File: src/rtl/i2c_pkg.sv
// Shared I2C definitions for the on-chip target and the I2C master.
package i2c_pkg;

  typedef enum logic [3:0] {
    IDLE,
    ADDR,
    ADDR_ACK,
    SUB,
    SUB_ACK,
    WR,
    WR_ACK,
    RD,
    RD_ACK
  } i2c_state_t;

  // R/W bit in the address byte
  localparam logic I2C_WRITE = 1'b0;
  localparam logic I2C_READ  = 1'b1;

endpackage

File: src/rtl/i2c_target_if.sv
// Byte-wide register port of the I2C target.
// master: the I2C target, which issues register accesses.
// slave : the register file answering them.
interface i2c_target_if;
  logic [7:0] reg_addr;
  logic [7:0] reg_wdata;
  logic       reg_we;
  logic       reg_re;
  logic [7:0] reg_rdata;

  modport master (output reg_addr, output reg_wdata, output reg_we,
                  output reg_re, input reg_rdata);
  modport slave  (input reg_addr, input reg_wdata, input reg_we,
                  input reg_re, output reg_rdata);
endinterface

File: src/rtl/i2c_sync_edge.sv
// 2-FF synchronizer for an open-drain pin, followed by a registered edge
// detector. level/rise/fall are all registered and mutually aligned.
module i2c_sync_edge (
  input  logic clk,
  input  logic rst_n,
  input  logic pin,
  output logic level,
  output logic rise,
  output logic fall
);

  logic [1:0] sync;

  // Synchronize, then compare against the previous synchronized level.
  // Idle bus is high, so everything resets to the released state.
  always_ff @(posedge clk or negedge rst_n) begin
    if (!rst_n) begin
      sync  <= 2'b11;
      level <= 1'b1;
      rise  <= 1'b0;
      fall  <= 1'b0;
    end else begin
      sync  <= {sync[0], pin};
      level <= sync[1];
      rise  <= sync[1] & ~level;
      fall  <= ~sync[1] & level;
    end
  end

endmodule

File: src/rtl/i2c_target.sv
// I2C target: decodes START/STOP and bytes on SCL/SDA, ACKs its address,
// loads an 8-bit register pointer and turns data bytes into register port
// writes/reads. Only pulls SDA low for ACKs and zero read bits.
module i2c_target
  import i2c_pkg::*;
#(
  parameter logic [6:0] DEV_ADDR = 7'h39
) (
  input  logic         clk,
  input  logic         rst_n,
  input  logic         scl_in,
  input  logic         sda_in,
  output logic         sda_oe,
  output logic         busy,
  i2c_target_if.master regs
);

  logic scl_lvl, scl_rise, scl_fall;
  logic sda_lvl, sda_rise, sda_fall;

  i2c_sync_edge u_scl (.clk(clk), .rst_n(rst_n), .pin(scl_in),
                       .level(scl_lvl), .rise(scl_rise), .fall(scl_fall));
  i2c_sync_edge u_sda (.clk(clk), .rst_n(rst_n), .pin(sda_in),
                       .level(sda_lvl), .rise(sda_rise), .fall(sda_fall));

  i2c_state_t state;
  logic [3:0] cnt;
  logic [7:0] shreg;
  logic [7:0] ptr;
  logic [7:0] wdata;
  logic       we, re;
  logic       rd_mode;

  // An SDA edge coincident with an SCL edge is never a bus condition.
  logic no_scl_edge, start_ev, stop_ev;
  logic [7:0] rx_byte;

  assign no_scl_edge = ~scl_rise & ~scl_fall;
  assign start_ev    = sda_fall & scl_lvl & no_scl_edge;
  assign stop_ev     = sda_rise & scl_lvl & no_scl_edge;
  assign rx_byte     = {shreg[6:0], sda_lvl};

  assign regs.reg_addr  = ptr;
  assign regs.reg_wdata = wdata;
  assign regs.reg_we    = we;
  assign regs.reg_re    = re;

  // Bus FSM: bits in on SCL rise, SDA drive changes on SCL fall.
  always_ff @(posedge clk or negedge rst_n) begin
    if (!rst_n) begin
      state   <= IDLE;
      cnt     <= 4'd0;
      shreg   <= 8'h00;
      ptr     <= 8'h00;
      wdata   <= 8'h00;
      we      <= 1'b0;
      re      <= 1'b0;
      rd_mode <= I2C_WRITE;
      sda_oe  <= 1'b0;
      busy    <= 1'b0;
    end else begin
      we <= 1'b0;
      re <= 1'b0;
      // pointer advances in the cycle after a write strobe
      if (we) ptr <= ptr + 8'd1;
      // read data arrives the cycle after the read strobe
      if (re) shreg <= regs.reg_rdata;

      if (stop_ev) begin
        state  <= IDLE;
        sda_oe <= 1'b0;
        busy   <= 1'b0;
      end else if (start_ev) begin
        state  <= ADDR;
        cnt    <= 4'd0;
        sda_oe <= 1'b0;
      end else if (scl_rise) begin
        case (state)
          ADDR, SUB, WR: begin
            shreg <= rx_byte;
            cnt   <= cnt + 4'd1;
            if (cnt == 4'd7) begin
              cnt <= 4'd0;
              case (state)
                ADDR: begin
                  if (rx_byte[7:1] == DEV_ADDR) begin
                    state   <= ADDR_ACK;
                    busy    <= 1'b1;
                    rd_mode <= rx_byte[0];
                    if (rx_byte[0] == I2C_READ) re <= 1'b1;
                  end else begin
                    state <= IDLE;
                    busy  <= 1'b0;
                  end
                end
                SUB: begin
                  ptr   <= rx_byte;
                  state <= SUB_ACK;
                end
                default: begin
                  we    <= 1'b1;
                  wdata <= rx_byte;
                  state <= WR_ACK;
                end
              endcase
            end
          end
          RD: cnt <= cnt + 4'd1;
          RD_ACK: begin
            if (sda_lvl == 1'b0) begin
              ptr <= ptr + 8'd1;
              re  <= 1'b1;
            end else begin
              state <= IDLE;
              busy  <= 1'b0;
            end
          end
          default: ;
        endcase
      end else if (scl_fall) begin
        case (state)
          ADDR_ACK, SUB_ACK, WR_ACK: begin
            // first fall opens the ACK window, second fall closes it
            if (!sda_oe) begin
              sda_oe <= 1'b1;
            end else begin
              sda_oe <= 1'b0;
              cnt    <= 4'd0;
              if (state == ADDR_ACK && rd_mode == I2C_READ) begin
                sda_oe <= ~shreg[7];
                state  <= RD;
              end else if (state == ADDR_ACK) begin
                state <= SUB;
              end else begin
                state <= WR;
              end
            end
          end
          RD: begin
            if (cnt == 4'd8) begin
              sda_oe <= 1'b0;
              state  <= RD_ACK;
            end else begin
              shreg  <= {shreg[6:0], 1'b0};
              sda_oe <= ~shreg[6];
            end
          end
          RD_ACK: begin
            // only reached after an ACK; NACK already left for IDLE
            sda_oe <= ~shreg[7];
            cnt    <= 4'd0;
            state  <= RD;
          end
          default: ;
        endcase
      end
    end
  end

endmodule

File: src/flat_wrapper.sv
// flat-port wrapper written by rule: the top's interface ports become plain ports
module i2c_target_flat import i2c_pkg::*;
#(
  parameter logic [6:0] DEV_ADDR = 7'h39
)
  (clk, rst_n, scl_in, sda_in, sda_oe, busy, regs_reg_addr, regs_reg_wdata, regs_reg_we, regs_reg_re, regs_reg_rdata);
  i2c_target_if regs_i ();
  input  logic clk;
  input  logic rst_n;
  input  logic scl_in;
  input  logic sda_in;
  output logic sda_oe;
  output logic busy;
  output wire logic [$bits(regs_i.reg_addr)-1:0] regs_reg_addr;
  output wire logic [$bits(regs_i.reg_wdata)-1:0] regs_reg_wdata;
  output wire logic [$bits(regs_i.reg_we)-1:0] regs_reg_we;
  output wire logic [$bits(regs_i.reg_re)-1:0] regs_reg_re;
  input wire logic [$bits(regs_i.reg_rdata)-1:0] regs_reg_rdata;
  assign regs_reg_addr = regs_i.reg_addr;
  assign regs_reg_wdata = regs_i.reg_wdata;
  assign regs_reg_we = regs_i.reg_we;
  assign regs_reg_re = regs_i.reg_re;
  assign regs_i.reg_rdata = regs_reg_rdata;
  i2c_target #(.DEV_ADDR(DEV_ADDR)) u_core (.clk(clk), .rst_n(rst_n), .scl_in(scl_in), .sda_in(sda_in), .sda_oe(sda_oe), .busy(busy), .regs(regs_i));
endmodule
File: config.mk
export PLATFORM = ihp-sg13g2
export DESIGN_NAME = i2c_target_flat
export DESIGN_NICKNAME = d
export VERILOG_FILES = /design/src/rtl/i2c_pkg.sv /design/src/rtl/i2c_target_if.sv /design/src/rtl/i2c_sync_edge.sv /design/src/rtl/i2c_target.sv /design/src/flat_wrapper.sv
export SDC_FILE = /design/constraint.sdc
export NUM_CORES = 1
export LEC_CHECK = 0
export BUFFER_PORTS_ARGS = -buffer_cell sg13g2_buf_2
export CORE_MARGIN = 22
export CORE_UTILIZATION = 40
export CTS_BUF_LIST = sg13g2_buf_16
export DETAILED_ROUTE_END_ITERATION = 10
export GPL_ROUTABILITY_DRIVEN = 0
export HOLD_SLACK_MARGIN = 0.08
export MAX_ROUTING_LAYER = Metal4
export PLACE_DENSITY = 0.66
export SLEW_MARGIN = 20
export SYNTH_ARGS = -nofsm -noshare
export SYNTH_HDL_FRONTEND = slang
export SYNTH_SLANG_ARGS = --single-unit
File: constraint.sdc
create_clock -name clk -period 1.5 [get_ports clk]
set_input_delay 0 -clock clk [delete_from_list [all_inputs] [get_ports clk]]
set_output_delay 0 -clock clk [all_outputs]
set_load 0.01 [all_outputs]
==> impl_metrics.csv, run 1 <==
group,metric,value,unit
synthesis,yosys-top-cells-area,"dfrbpq_1, o21ai_1, mux2_1",
synthesis,synth-compound-area-share,14.9,%
detailed_routing,viasPerCell,6.25,
worst_setup_path,crit_required,1.54,ns
timing,period_share,91.8,%
flow_run,drv_cap,0,
timing,fmax,726,MHz
cells_and_area,final_cells,375,
global_route,grt_overflow_total,0,
global_route,antenna_found_initial,0,
synthesis,synth-simple-area-share,23.6,%
die,die_h,154,um
die,core_region_area,11600,sq um
timing,period_needed,1.38,ns
timing,worst_slew_pin_slew,0.256,ns
detailed_routing,drtAntennaViolNets,0,
timing,hold_viol,0,
timing,finalSetupViolCount,0,
timing,slew_viol_final,0,
synthesis,synth_top_area_share,47.6,%
detailed_routing,drc,0,
timing,finalClockSkew,0.00230,ns
synthesis,ys_ff_latch,47,
timing,timing.slew.headroom,89.8,%
timing,fin_setup_tns,0,ns
die,fp.dieArea,23700,sq um
worst_setup_path,setup.worst_path.start_class,"register",
synthesis,synthCells,301,
place,hpwl,7260,um
power,powerDensity,696,nW/um^2
synthesis,synth_mux_area_share,5.25,%
clocking,cts_htree_levels,3,
cells_and_area,diodes,0,
die,pin_count,32,
place,placedCellCount,356,
hold_path,hp-class,"in2reg",
die,tap_cells,0,
worst_setup_path,critPathCaptureType,"register",
outcome,outcome,"finished clean",
detailed_routing,wl_per_cell,25.4,um
timing,drv_fanout,0,
synthesis,synth_most_common_cell,"dfrbpq_1",
synthesis,synthesis.nets,313,
detailed_routing,drt_iter0_drc,102,
synthesis,ys.warnings.count,1,
worst_setup_path,cp.arrival,1.42,ns
clocking,clockBufferDepth,2,
detailed_routing,wl,9540,um
die,rows,28,
worst_setup_path,crit_type,"reg2reg",
synthesis,ys_types,34,
detailed_routing,firstDrtPassIters,4,
cells_and_area,finalNetCount,388,
clocking,clock_latency,0.16,ns
cells_and_area,syn_to_final_growth,19.9,%
synthesis,synth_xor_area_share,3.60,%
global_route,grt_max_degree,9,
die,start_util,41.7,%
synthesis,synth_top_area_cell,"dfrbpq_1",
timing,worst_hold_slack,0.139,ns
global_route,grt_pass1_wl,15200,um
synthesis,synth_area_per_cell,16.1,sq um
power,p_leak,0.395,uW
detailed_routing,via_count,2342,
synthesis,synth_ff_type,"dfrbpq_1",
global_route,grt_pass1_vias,2465,
place,portBuffers,31,
power,ir_drop,9.57,mV
clocking,clk_pin_slew,0.02,ns
die,dieWidth,154,um
global_route,grt.total_usage,7.92,%
cells_and_area,drive_above_1_share,13.9,%
clocking,clock_sinks,47,
worst_setup_path,cp_max_fo,8,
synthesis,ys_seq_area_share,47.6,%
clocking,cts_tree,"built",
synthesis,synth_comb_area_leader,"simple AND/OR/NAND/NOR gates",
clocking,root_buffer,"buf_16",
clocking,cts_buffers,9,
synthesis,synth_common_cells,"dfrbpq_1, o21ai_1, nor2_1",
synthesis,syn-cell-area,4840,sq um
timing,rsz0062_at_grt,"no",
==> sequential cells by signal (all words and copies together) (netlist names) <==
register	cells
u_core.regs.reg_addr	8
u_core.regs.reg_wdata	8
u_core.shreg	8
u_core.cnt	4
u_core.state	4
u_core.u_scl.sync	2
u_core.u_sda.sync	2
u_core.busy	1
u_core.rd_mode	1
u_core.regs.reg_re	1
u_core.regs.reg_we	1
u_core.sda_oe	1
u_core.u_scl.fall	1
u_core.u_scl.level	1
u_core.u_scl.rise	1
u_core.u_sda.fall	1
u_core.u_sda.level	1
u_core.u_sda.rise	1
==> kinds of logic (layout without fill, tap and decap cells) <==
| group | Yosys count | in the layout |
|---|---|---|
| AO/OA/AOI/OAI | 74 | 74 |
| XOR/XNOR | 12 | 12 |
| buffers and inverters | 29 | 103 |
| flip-flops | 47 | 47 |
| multiplexers | 14 | 14 |
| AND/OR/NAND/NOR | 125 | 125 |
==> per-layer routing <==
layer	up-vias	track usage (%)	routed length [um]
Metal1	1240	-	-
Metal2	1069	13.8	5030
Metal3	33	9.46	4390
Metal4	0	0	118
Metal5	-	-	0
==> placed cells by master, fill, tap and decap left out, drive strengths merged <==
| cell | n |
|---|---|
| dfrbpq | 47 |
| inv | 19 |
| nand3b | 4 |
| or2 | 4 |
| nor2 | 30 |
| nand2b | 7 |
| mux2 | 14 |
| nor3 | 16 |
| nor4 | 7 |
| dlygate4sd3 | 9 |
| xor2 | 4 |
| xnor2 | 8 |
| a22oi | 8 |
| nand3 | 8 |
| a21oi | 27 |
| and3 | 1 |
| and2 | 6 |
| or3 | 2 |
| o21ai | 33 |
| a21o | 3 |
| nand2 | 20 |
| nor2b | 15 |
| nand4 | 5 |
| buf | 75 |
| a221oi | 3 |
==> critical path: stages, from the launching register on <==
cell      delay, ns
dfrbpq_1       0.27
buf_1          0.15
and2_1         0.15
a22oi_1        0.10
a21oi_1        0.17
nand2b_1       0.12
and2_2         0.14
mux2_1         0.16
==> through the flow <==
step	power (uW)	cell area, sq um	setup WS (ns)	util [%]
finish	4030	5800	0.123	50.0
global route	4180	5800	0.0503	50.0
CTS	4050	5790	0.118	50.0
detailed placement	2770	5230	0.137	45.1
global placement	2770	5230	0.148	45.1
floorplan	2590	4840	0.354	-
==> path summary, 6_finish.rpt <==
| kind | from | cells past startpoint | slack (ns) | end |
|---|---|---|---|---|
| min | regs_reg_rdata[0] | 3 | 0.14 | u_core.shreg[0] |
| min reg2reg | u_core.u_scl.sync[0] | 0 | 0.19 | u_core.u_scl.sync[1] |
| min in group asynchronous | rst_n | 2 | 0.21 | u_core.regs.reg_we |
| max in group asynchronous | rst_n | 3 | 0.97 | u_core.regs.reg_addr[0] |
| max reg2reg | u_core.state[1] | 7 | 0.12 | u_core.state[0] |
| max | u_core.state[1] | 7 | 0.12 | u_core.state[0] |
==> repair_timing <==
item / 4_1_cts / 5_1_grt
setup endpoints to repair: 0 / 4
gates resized for setup: 0 / 1
setup buffers: 0 / 0
hold buffers: 9 / 0
endpoints found under the hold margin: 9 / 0
==> power breakdown <==
| part | switching (uW) | internal (uW) |
|---|---|---|
| logic | 377 | 303 |
| registers | 173 | 1930 |
| clock network | 375 | 873 |
| total | 926 | 3110 |
==> layout make-up <==
class / count / area [sq um]
inverters: 18 / 99.8
flip-flops and latches: 47 / 2300
clock buffers: 9 / 408
fillers: 676 / 5790
repair buffers: 75 / 686
multi-input cells: 225 / 2300
clock inverters: 1 / 5.44
(Power assumes the default switching activity.)
==> inputs of run 2 (changes only) <==
--- a/config.mk
+++ b/config.mk
@@ -5,6 +5,7 @@
 export SDC_FILE = /design/constraint.sdc
 export NUM_CORES = 1
 export LEC_CHECK = 0
+export ABC_AREA = 1
 export BUFFER_PORTS_ARGS = -buffer_cell sg13g2_buf_2
 export CORE_MARGIN = 22
 export CORE_UTILIZATION = 40
@@ -14,6 +15,7 @@
 export HOLD_SLACK_MARGIN = 0.08
 export MAX_ROUTING_LAYER = Metal4
 export PLACE_DENSITY = 0.66
+export SETUP_SLACK_MARGIN = 0.1
 export SLEW_MARGIN = 20
 export SYNTH_ARGS = -nofsm -noshare
 export SYNTH_HDL_FRONTEND = slang
==> impl_metrics.csv, run 2 <==
group,metric,value,unit
worst_setup_path,critPathCaptureType,"register",
timing,slew_viol_final,0,
power,p_leak,0.394,uW
die,start_util,40.6,%
global_route,antenna_found_initial,0,
worst_setup_path,crit_type,"reg2reg",
worst_setup_path,critPathLaunch,"u_core.u_scl.rise",
worst_setup_path,crit_end,"u_core.regs.reg_addr[0]",
synthesis,syn-cell-area,4600,sq um
detailed_routing,via_count,2272,
worst_setup_path,cp.depth,8,
power,swShare,23.3,%
worst_setup_path,crit_slowest_cell,"dfrbpq_1",
synthesis,synth_area_per_cell,14.4,sq um
clocking,cts_htree_levels,3,
timing,drv_fanout,0,
worst_setup_path,r2r_end,"u_core.regs.reg_addr[0]",
global_route,grt_max_degree,9,
global_route,grt_pass1_vias,2352,
synthesis,synth_ff_type,"dfrbpq_1",
timing,hold_viol,0,
timing,rsz0062_at_grt,"no",
synthesis,synth_top_area_share,50.1,%
die,tap_cells,0,
timing,fin_ws,0.227,ns
detailed_routing,firstDrtPassIters,4,
power,ir_drop,4.03,mV
detailed_routing,drc,0,
worst_setup_path,cp.arrival,1.30,ns
worst_setup_path,cp_common_cell,"o21ai_1",
clocking,cts_tree,"built",
timing,timing.slew.headroom,86.3,%
detailed_routing,metal4_length,222,um
timing,finalClockSkew,0.00282,ns
outcome,outcome,"finished clean",
power,internal-power,3170,uW
place,placed_cell_area,4960,sq um
die,die_h,151,um
clocking,clock_latency,0.16,ns
synthesis,synthesis.nets,331,
global_route,grt.total_usage,7.47,%
detailed_routing,wl_metal2,4390,um
die,pin_count,32,
worst_setup_path,setup.worst_path.start_class,"register",
place,hpwl,6570,um
worst_setup_path,r2r-start,"u_core.u_scl.rise",
synthesis,yosys-top-cells-area,"dfrbpq_1, nand2_1, o21ai_1",
cells_and_area,syn_to_final_growth,20.8,%
synthesis,ys_seq_area_share,50.1,%
global_route,grt_overflow_total,0,
worst_setup_path,path_delay_family,"buffers and inverters",
cells_and_area,diodes,0,
cells_and_area,finalNetCount,399,
detailed_routing,viasPerCell,5.89,
cells_and_area,drive_above_1_share,16.6,%
timing,worst_slew_pin_slew,0.344,ns
cells_and_area,multiInputGateArea,1950,sq um
worst_setup_path,slowest_delay,0.23,ns
synthesis,ys_ff_latch,47,
power,clkPwrFrac,29.7,%
cells_and_area,n_fill_cell,658,
die,core_region_area,11300,sq um
synthesis,synth_common_cells,"nand2_1, dfrbpq_1, inv_1",
timing,fmax,786,MHz
power,p_comb_share,17.7,%
detailed_routing,wl,8470,um
power,seqPwrFrac,52.6,%
hold_path,hp-class,"in2reg",
detailed_routing,drtAntennaViolNets,0,
clocking,root_buffer,"buf_16",
synthesis,synth_most_common_cell,"nand2_1",
die,rows,28,
worst_setup_path,cp_max_fo,6,
power,p_switching,961,uW
worst_setup_path,crit_required,1.53,ns
die,fp.dieArea,22900,sq um
place,placedCellCount,362,
synthesis,ys_types,28,
timing,period_needed,1.27,ns
clocking,clock_sinks,47,
synthesis,synthCells,319,
clocking,clk_pin_slew,0.02,ns
flow_run,drv_cap,0,
place,portBuffers,31,
cells_and_area,fin_area,5550,sq um
global_route,grt_pass1_wl,13700,um
detailed_routing,drt_iter0_drc,118,
worst_setup_path,reg2reg_depth,8,
die,dieWidth,151,um
timing,finalSetupViolCount,0,
cells_and_area,final_cells,386,
clocking,cts_buffers,9,
place,dp_slack,0.123,ns
cells_and_area,final_cell_mix,"nand2_1, dfrbpq_1, inv_1",
timing,worst_hold_slack,0.0921,ns
cells_and_area,seqCellArea,2300,sq um
synthesis,synth_top_area_cell,"dfrbpq_1",
timing,period_share,84.9,%
timing,fin_setup_tns,0,ns
synthesis,ys.warnings.count,1,
detailed_routing,route.metal3.wl,3860,um
clocking,clockBufferDepth,2,
cells_and_area,mostFrequentLayoutCell,"nand2_1",
worst_setup_path,crit_path_cell_trace,"buf_1 > buf_1 > nand2_1 > o21ai_1 > buf_2 > inv_2 > o21ai_1 > o21ai_1",
worst_setup_path,path_buf_inv,4,
power,powerDensity,744,nW/um^2
detailed_routing,wl_per_cell,21.9,um
worst_setup_path,reg2reg_setup_slack,0.23,ns
==> run 2: worst reg2reg max path: stages (launching register included) <==
cell and delay, ns:
dfrbpq_1 0.23, buf_1 0.17, buf_1 0.18, nand2_1 0.11
o21ai_1 0.09, buf_2 0.13, inv_2 0.06, o21ai_1 0.11
o21ai_1 0.08
==> run 2: through the flow <==
| step | util [%] | power [uW] |
|---|---|---|
| finish | 49.0 | 4130 |
| global route | 49.0 | 4310 |
| CTS | 48.5 | 4140 |
| detailed placement | 43.7 | 2880 |
| global placement | 43.7 | 2870 |
| floorplan | - | 2650 |
==> run 2: power by group through the flow <==
stage	Combinational, uW	Clock [uW]	Sequential [uW]
2_1_floorplan	512	0	2140
3_3_place_gp	688	0	2180
3_5_place_dp	694	0	2190
4_1_cts	713	1250	2180
5_1_grt	824	1280	2200
6_report	732	1230	2170
==> run 2: final cells by class <==
type,instances,area share [%]
clock buffer,9,7.35
clock inverter,1,0.0980
inverter,48,4.93
multi-input combinational,217,35.2
sequential,47,41.5
timing repair buffer,64,11.0
==> run 2: layer usage <==
metal | share of wire, % | track usage (%) | up-vias
Metal5 | 0 | - | -
Metal4 | 2.6 | 0.104 | 0
Metal3 | 46 | 8.70 | 42
Metal2 | 52 | 13.2 | 1004
Metal1 | - | - | 1226
==> run 2: timing repair <==
action | in CTS | in global routing
resized for setup | 0 | 4
endpoints found under the setup margin | 1 | 14
gates cloned | 0 | 0
pin swaps | 1 | 3
hold buffers | 7 | 0
setup buffers | 1 | 6
hold endpoints to repair | 11 | 0
==> run 2: logic make-up after synthesis <==
group | share of synthesized area, %
and+or+nand+nor | 26.0
AOI/OAI and AO/OA | 13.9
buffers and inverters | 7.58
DFF | 50.1
xor gates and xnor gates | 1.58
muxes | 0.790
==> run 2: worst min path at each step <==
stage | startpoint | endpoint | slack (ns) | cells after the start
2_1_floorplan | scl_in | u_core.u_scl.sync[0] | 0.05 | 1
3_3_place_gp | scl_in | u_core.u_scl.sync[0] | 0.11 | 2
3_5_place_dp | sda_in | u_core.u_sda.sync[0] | 0.11 | 2
4_1_cts | regs_reg_rdata[5] | u_core.shreg[5] | 0.08 | 5
5_1_grt | regs_reg_rdata[3] | u_core.shreg[3] | 0.1 | 5
6_report | regs_reg_rdata[5] | u_core.shreg[5] | 0.09 | 5
==> inputs of run 3 (changes only) <==
==> constraint.sdc (replaced) <==
create_clock -name clk -period 1.2 [get_ports clk]
set_input_delay 0 -clock clk [delete_from_list [all_inputs] [get_ports clk]]
set_output_delay 0 -clock clk [all_outputs]
set_load 0.01 [all_outputs]
==> impl_metrics.csv, run 3 (same netlist as run 2, synthesis figures left out) <==
group,metric,value,unit
clocking,clock_sinks,47,
detailed_routing,wl_per_cell,21.4,um
place,portBuffers,31,
timing,hold_viol,0,
global_route,grt_max_degree,9,
die,dieWidth,151,um
cells_and_area,final_cell_mix,"buf_1, nand2_1, buf_2",
power,p_leak,0.364,uW
outcome,outcome,"finished with violations",
flow_run,drv_cap,0,
worst_setup_path,path_buf_inv,4,
clocking,cts_tree,"built",
clocking,clock_latency,0.16,ns
cells_and_area,seqCellArea,2320,sq um
cells_and_area,final_cells,441,
die,core_region_area,11300,sq um
detailed_routing,metal4_length,440,um
global_route,antenna_found_initial,0,
timing,slew_viol_final,0,
worst_setup_path,cp.arrival,1.25,ns
detailed_routing,drc,0,
cells_and_area,mostFrequentLayoutCell,"buf_1",
timing,drv_fanout,0,
worst_setup_path,crit_slowest_cell,"dfrbpq_2",
clocking,cts_buffers,9,
timing,finalSetupViolCount,1,
worst_setup_path,crit_type,"reg2reg",
die,rows,28,
timing,finalClockSkew,0.00226,ns
detailed_routing,wl,9420,um
global_route,grt_overflow_total,0,
clocking,cts_htree_levels,3,
timing,period_share,100,%
clocking,root_buffer,"buf_16",
cells_and_area,multiInputGateArea,2080,sq um
clocking,clk_pin_slew,0.02,ns
timing,timing.slew.headroom,89.2,%
die,pin_count,32,
detailed_routing,wl_metal2,4810,um
place,placedCellCount,386,
worst_setup_path,critPathCaptureType,"register",
detailed_routing,drt_iter0_drc,156,
outcome,violations,"setup timing",
global_route,grt_pass1_vias,2494,
detailed_routing,viasPerCell,5.73,
detailed_routing,route.metal3.wl,4170,um
cells_and_area,syn_to_final_growth,34.2,%
place,dp_slack,-0.0600,ns
global_route,grt.total_usage,8.19,%
hold_path,hp-class,"in2reg",
timing,fin_ws,-0.00155,ns
cells_and_area,finalNetCount,448,
power,ir_drop,11.3,mV
detailed_routing,drtAntennaViolNets,0,
die,fp.dieArea,22900,sq um
worst_setup_path,cp_max_fo,5,
detailed_routing,via_count,2527,
die,tap_cells,0,
cells_and_area,fin_area,6170,sq um
power,powerDensity,911,nW/um^2
timing,rsz0062_at_grt,"yes",
die,start_util,40.6,%
die,die_h,151,um
cells_and_area,drive_above_1_share,27.4,%
worst_setup_path,crit_path_cell_trace,"inv_4 > nor2_2 > inv_2 > buf_1 > buf_1 > nor2_1 > nand3_1 > nand2_1 > nand2_1 > a21oi_1 > nand3_1 > nand2_2",
clocking,clockBufferDepth,2,
detailed_routing,firstDrtPassIters,4,
timing,fmax,832,MHz
worst_setup_path,path_delay_family,"simple AND/OR/NAND/NOR gates",
cells_and_area,diodes,0,
worst_setup_path,slowest_delay,0.19,ns
global_route,grt_pass1_wl,15000,um
cells_and_area,n_fill_cell,639,
timing,period_needed,1.20,ns
place,placed_cell_area,5160,sq um
worst_setup_path,setup.worst_path.start_class,"register",
power,total_power,5620,uW
worst_setup_path,crit_required,1.24,ns
timing,worst_slew_pin_slew,0.272,ns
place,hpwl,6890,um
-- run 3: cell types whose count changed in the layout (fill, tap and decap cells not counted), sizes merged --
cell | before | now
buf | 66 | 116
inv | 49 | 55
dlygate4sd3 | 7 | 6
-- run 3: what timing repair did --
item	CTS	global route
pin swaps	19	13
hold buffers	6	0
endpoints found under the hold margin	8	0
resized for setup	35	21
endpoints found under the setup margin	34	37
setup buffers	23	10
-- run 3: power breakdown --
group	switching [uW]	internal [uW]	total, uW
sequential	140	2540	2680
clock	488	1110	1600
combinational	772	577	1350
total	1400	4220	5620
-- run 3: layer usage --
metal	part of all wire (%)	vias up	GRT usage [%]
Metal1	-	1332	-
Metal2	51	1113	14.8
Metal3	44	82	9.38
Metal4	4.7	0	0
Metal5	0	-	-
-- run 3: final cells by class --
| type | count | share of cell area (%) |
|---|---|---|
| inverters | 48 | 4.74 |
| flip-flops and latches | 47 | 37.5 |
| repair buffers | 113 | 16.9 |
| multi-input cells | 217 | 33.6 |
| clock buffers | 9 | 6.62 |
| clock inverters | 7 | 0.618 |
-- run 3: tightest hold or removal path: cells and delay by family --
| kind | cells | cell delay, ns |
|---|---|---|
| AO/OA/AOI/OAI | 2 | 0.09 |
| buffers and inverters | 2 | 0.09 |
| AND/OR/NAND/NOR | 1 | 0.03 |
-- run 3: final timing paths --
kind / from / endpoint / slack (ns) / cells past startpoint
max reg2reg: u_core.state[0] / u_core.state[1] / -0.002 / 12
min: regs_reg_rdata[3] / u_core.shreg[3] / 0.09 / 5
min in group asynchronous: rst_n / u_core.u_scl.sync[0] / 0.42 / 2
max in group asynchronous: rst_n / u_core.regs.reg_addr[3] / 0.38 / 4
max: u_core.state[0] / u_core.state[1] / -0.002 / 12
min reg2reg: u_core.u_scl.sync[0] / u_core.u_scl.sync[1] / 0.19 / 0
-- run 3: per-stage QoR --
step	TNS, ns	util [%]	hold slack (ns)
2_1_floorplan	0	-	0.0508
3_3_place_gp	-0.0491	45.5	0.108
3_5_place_dp	-0.161	45.5	0.111
4_1_cts	0	53.0	0.0810
5_1_grt	-0.801	54.5	0.0894
6_report	-0.00155	54.5	0.0914
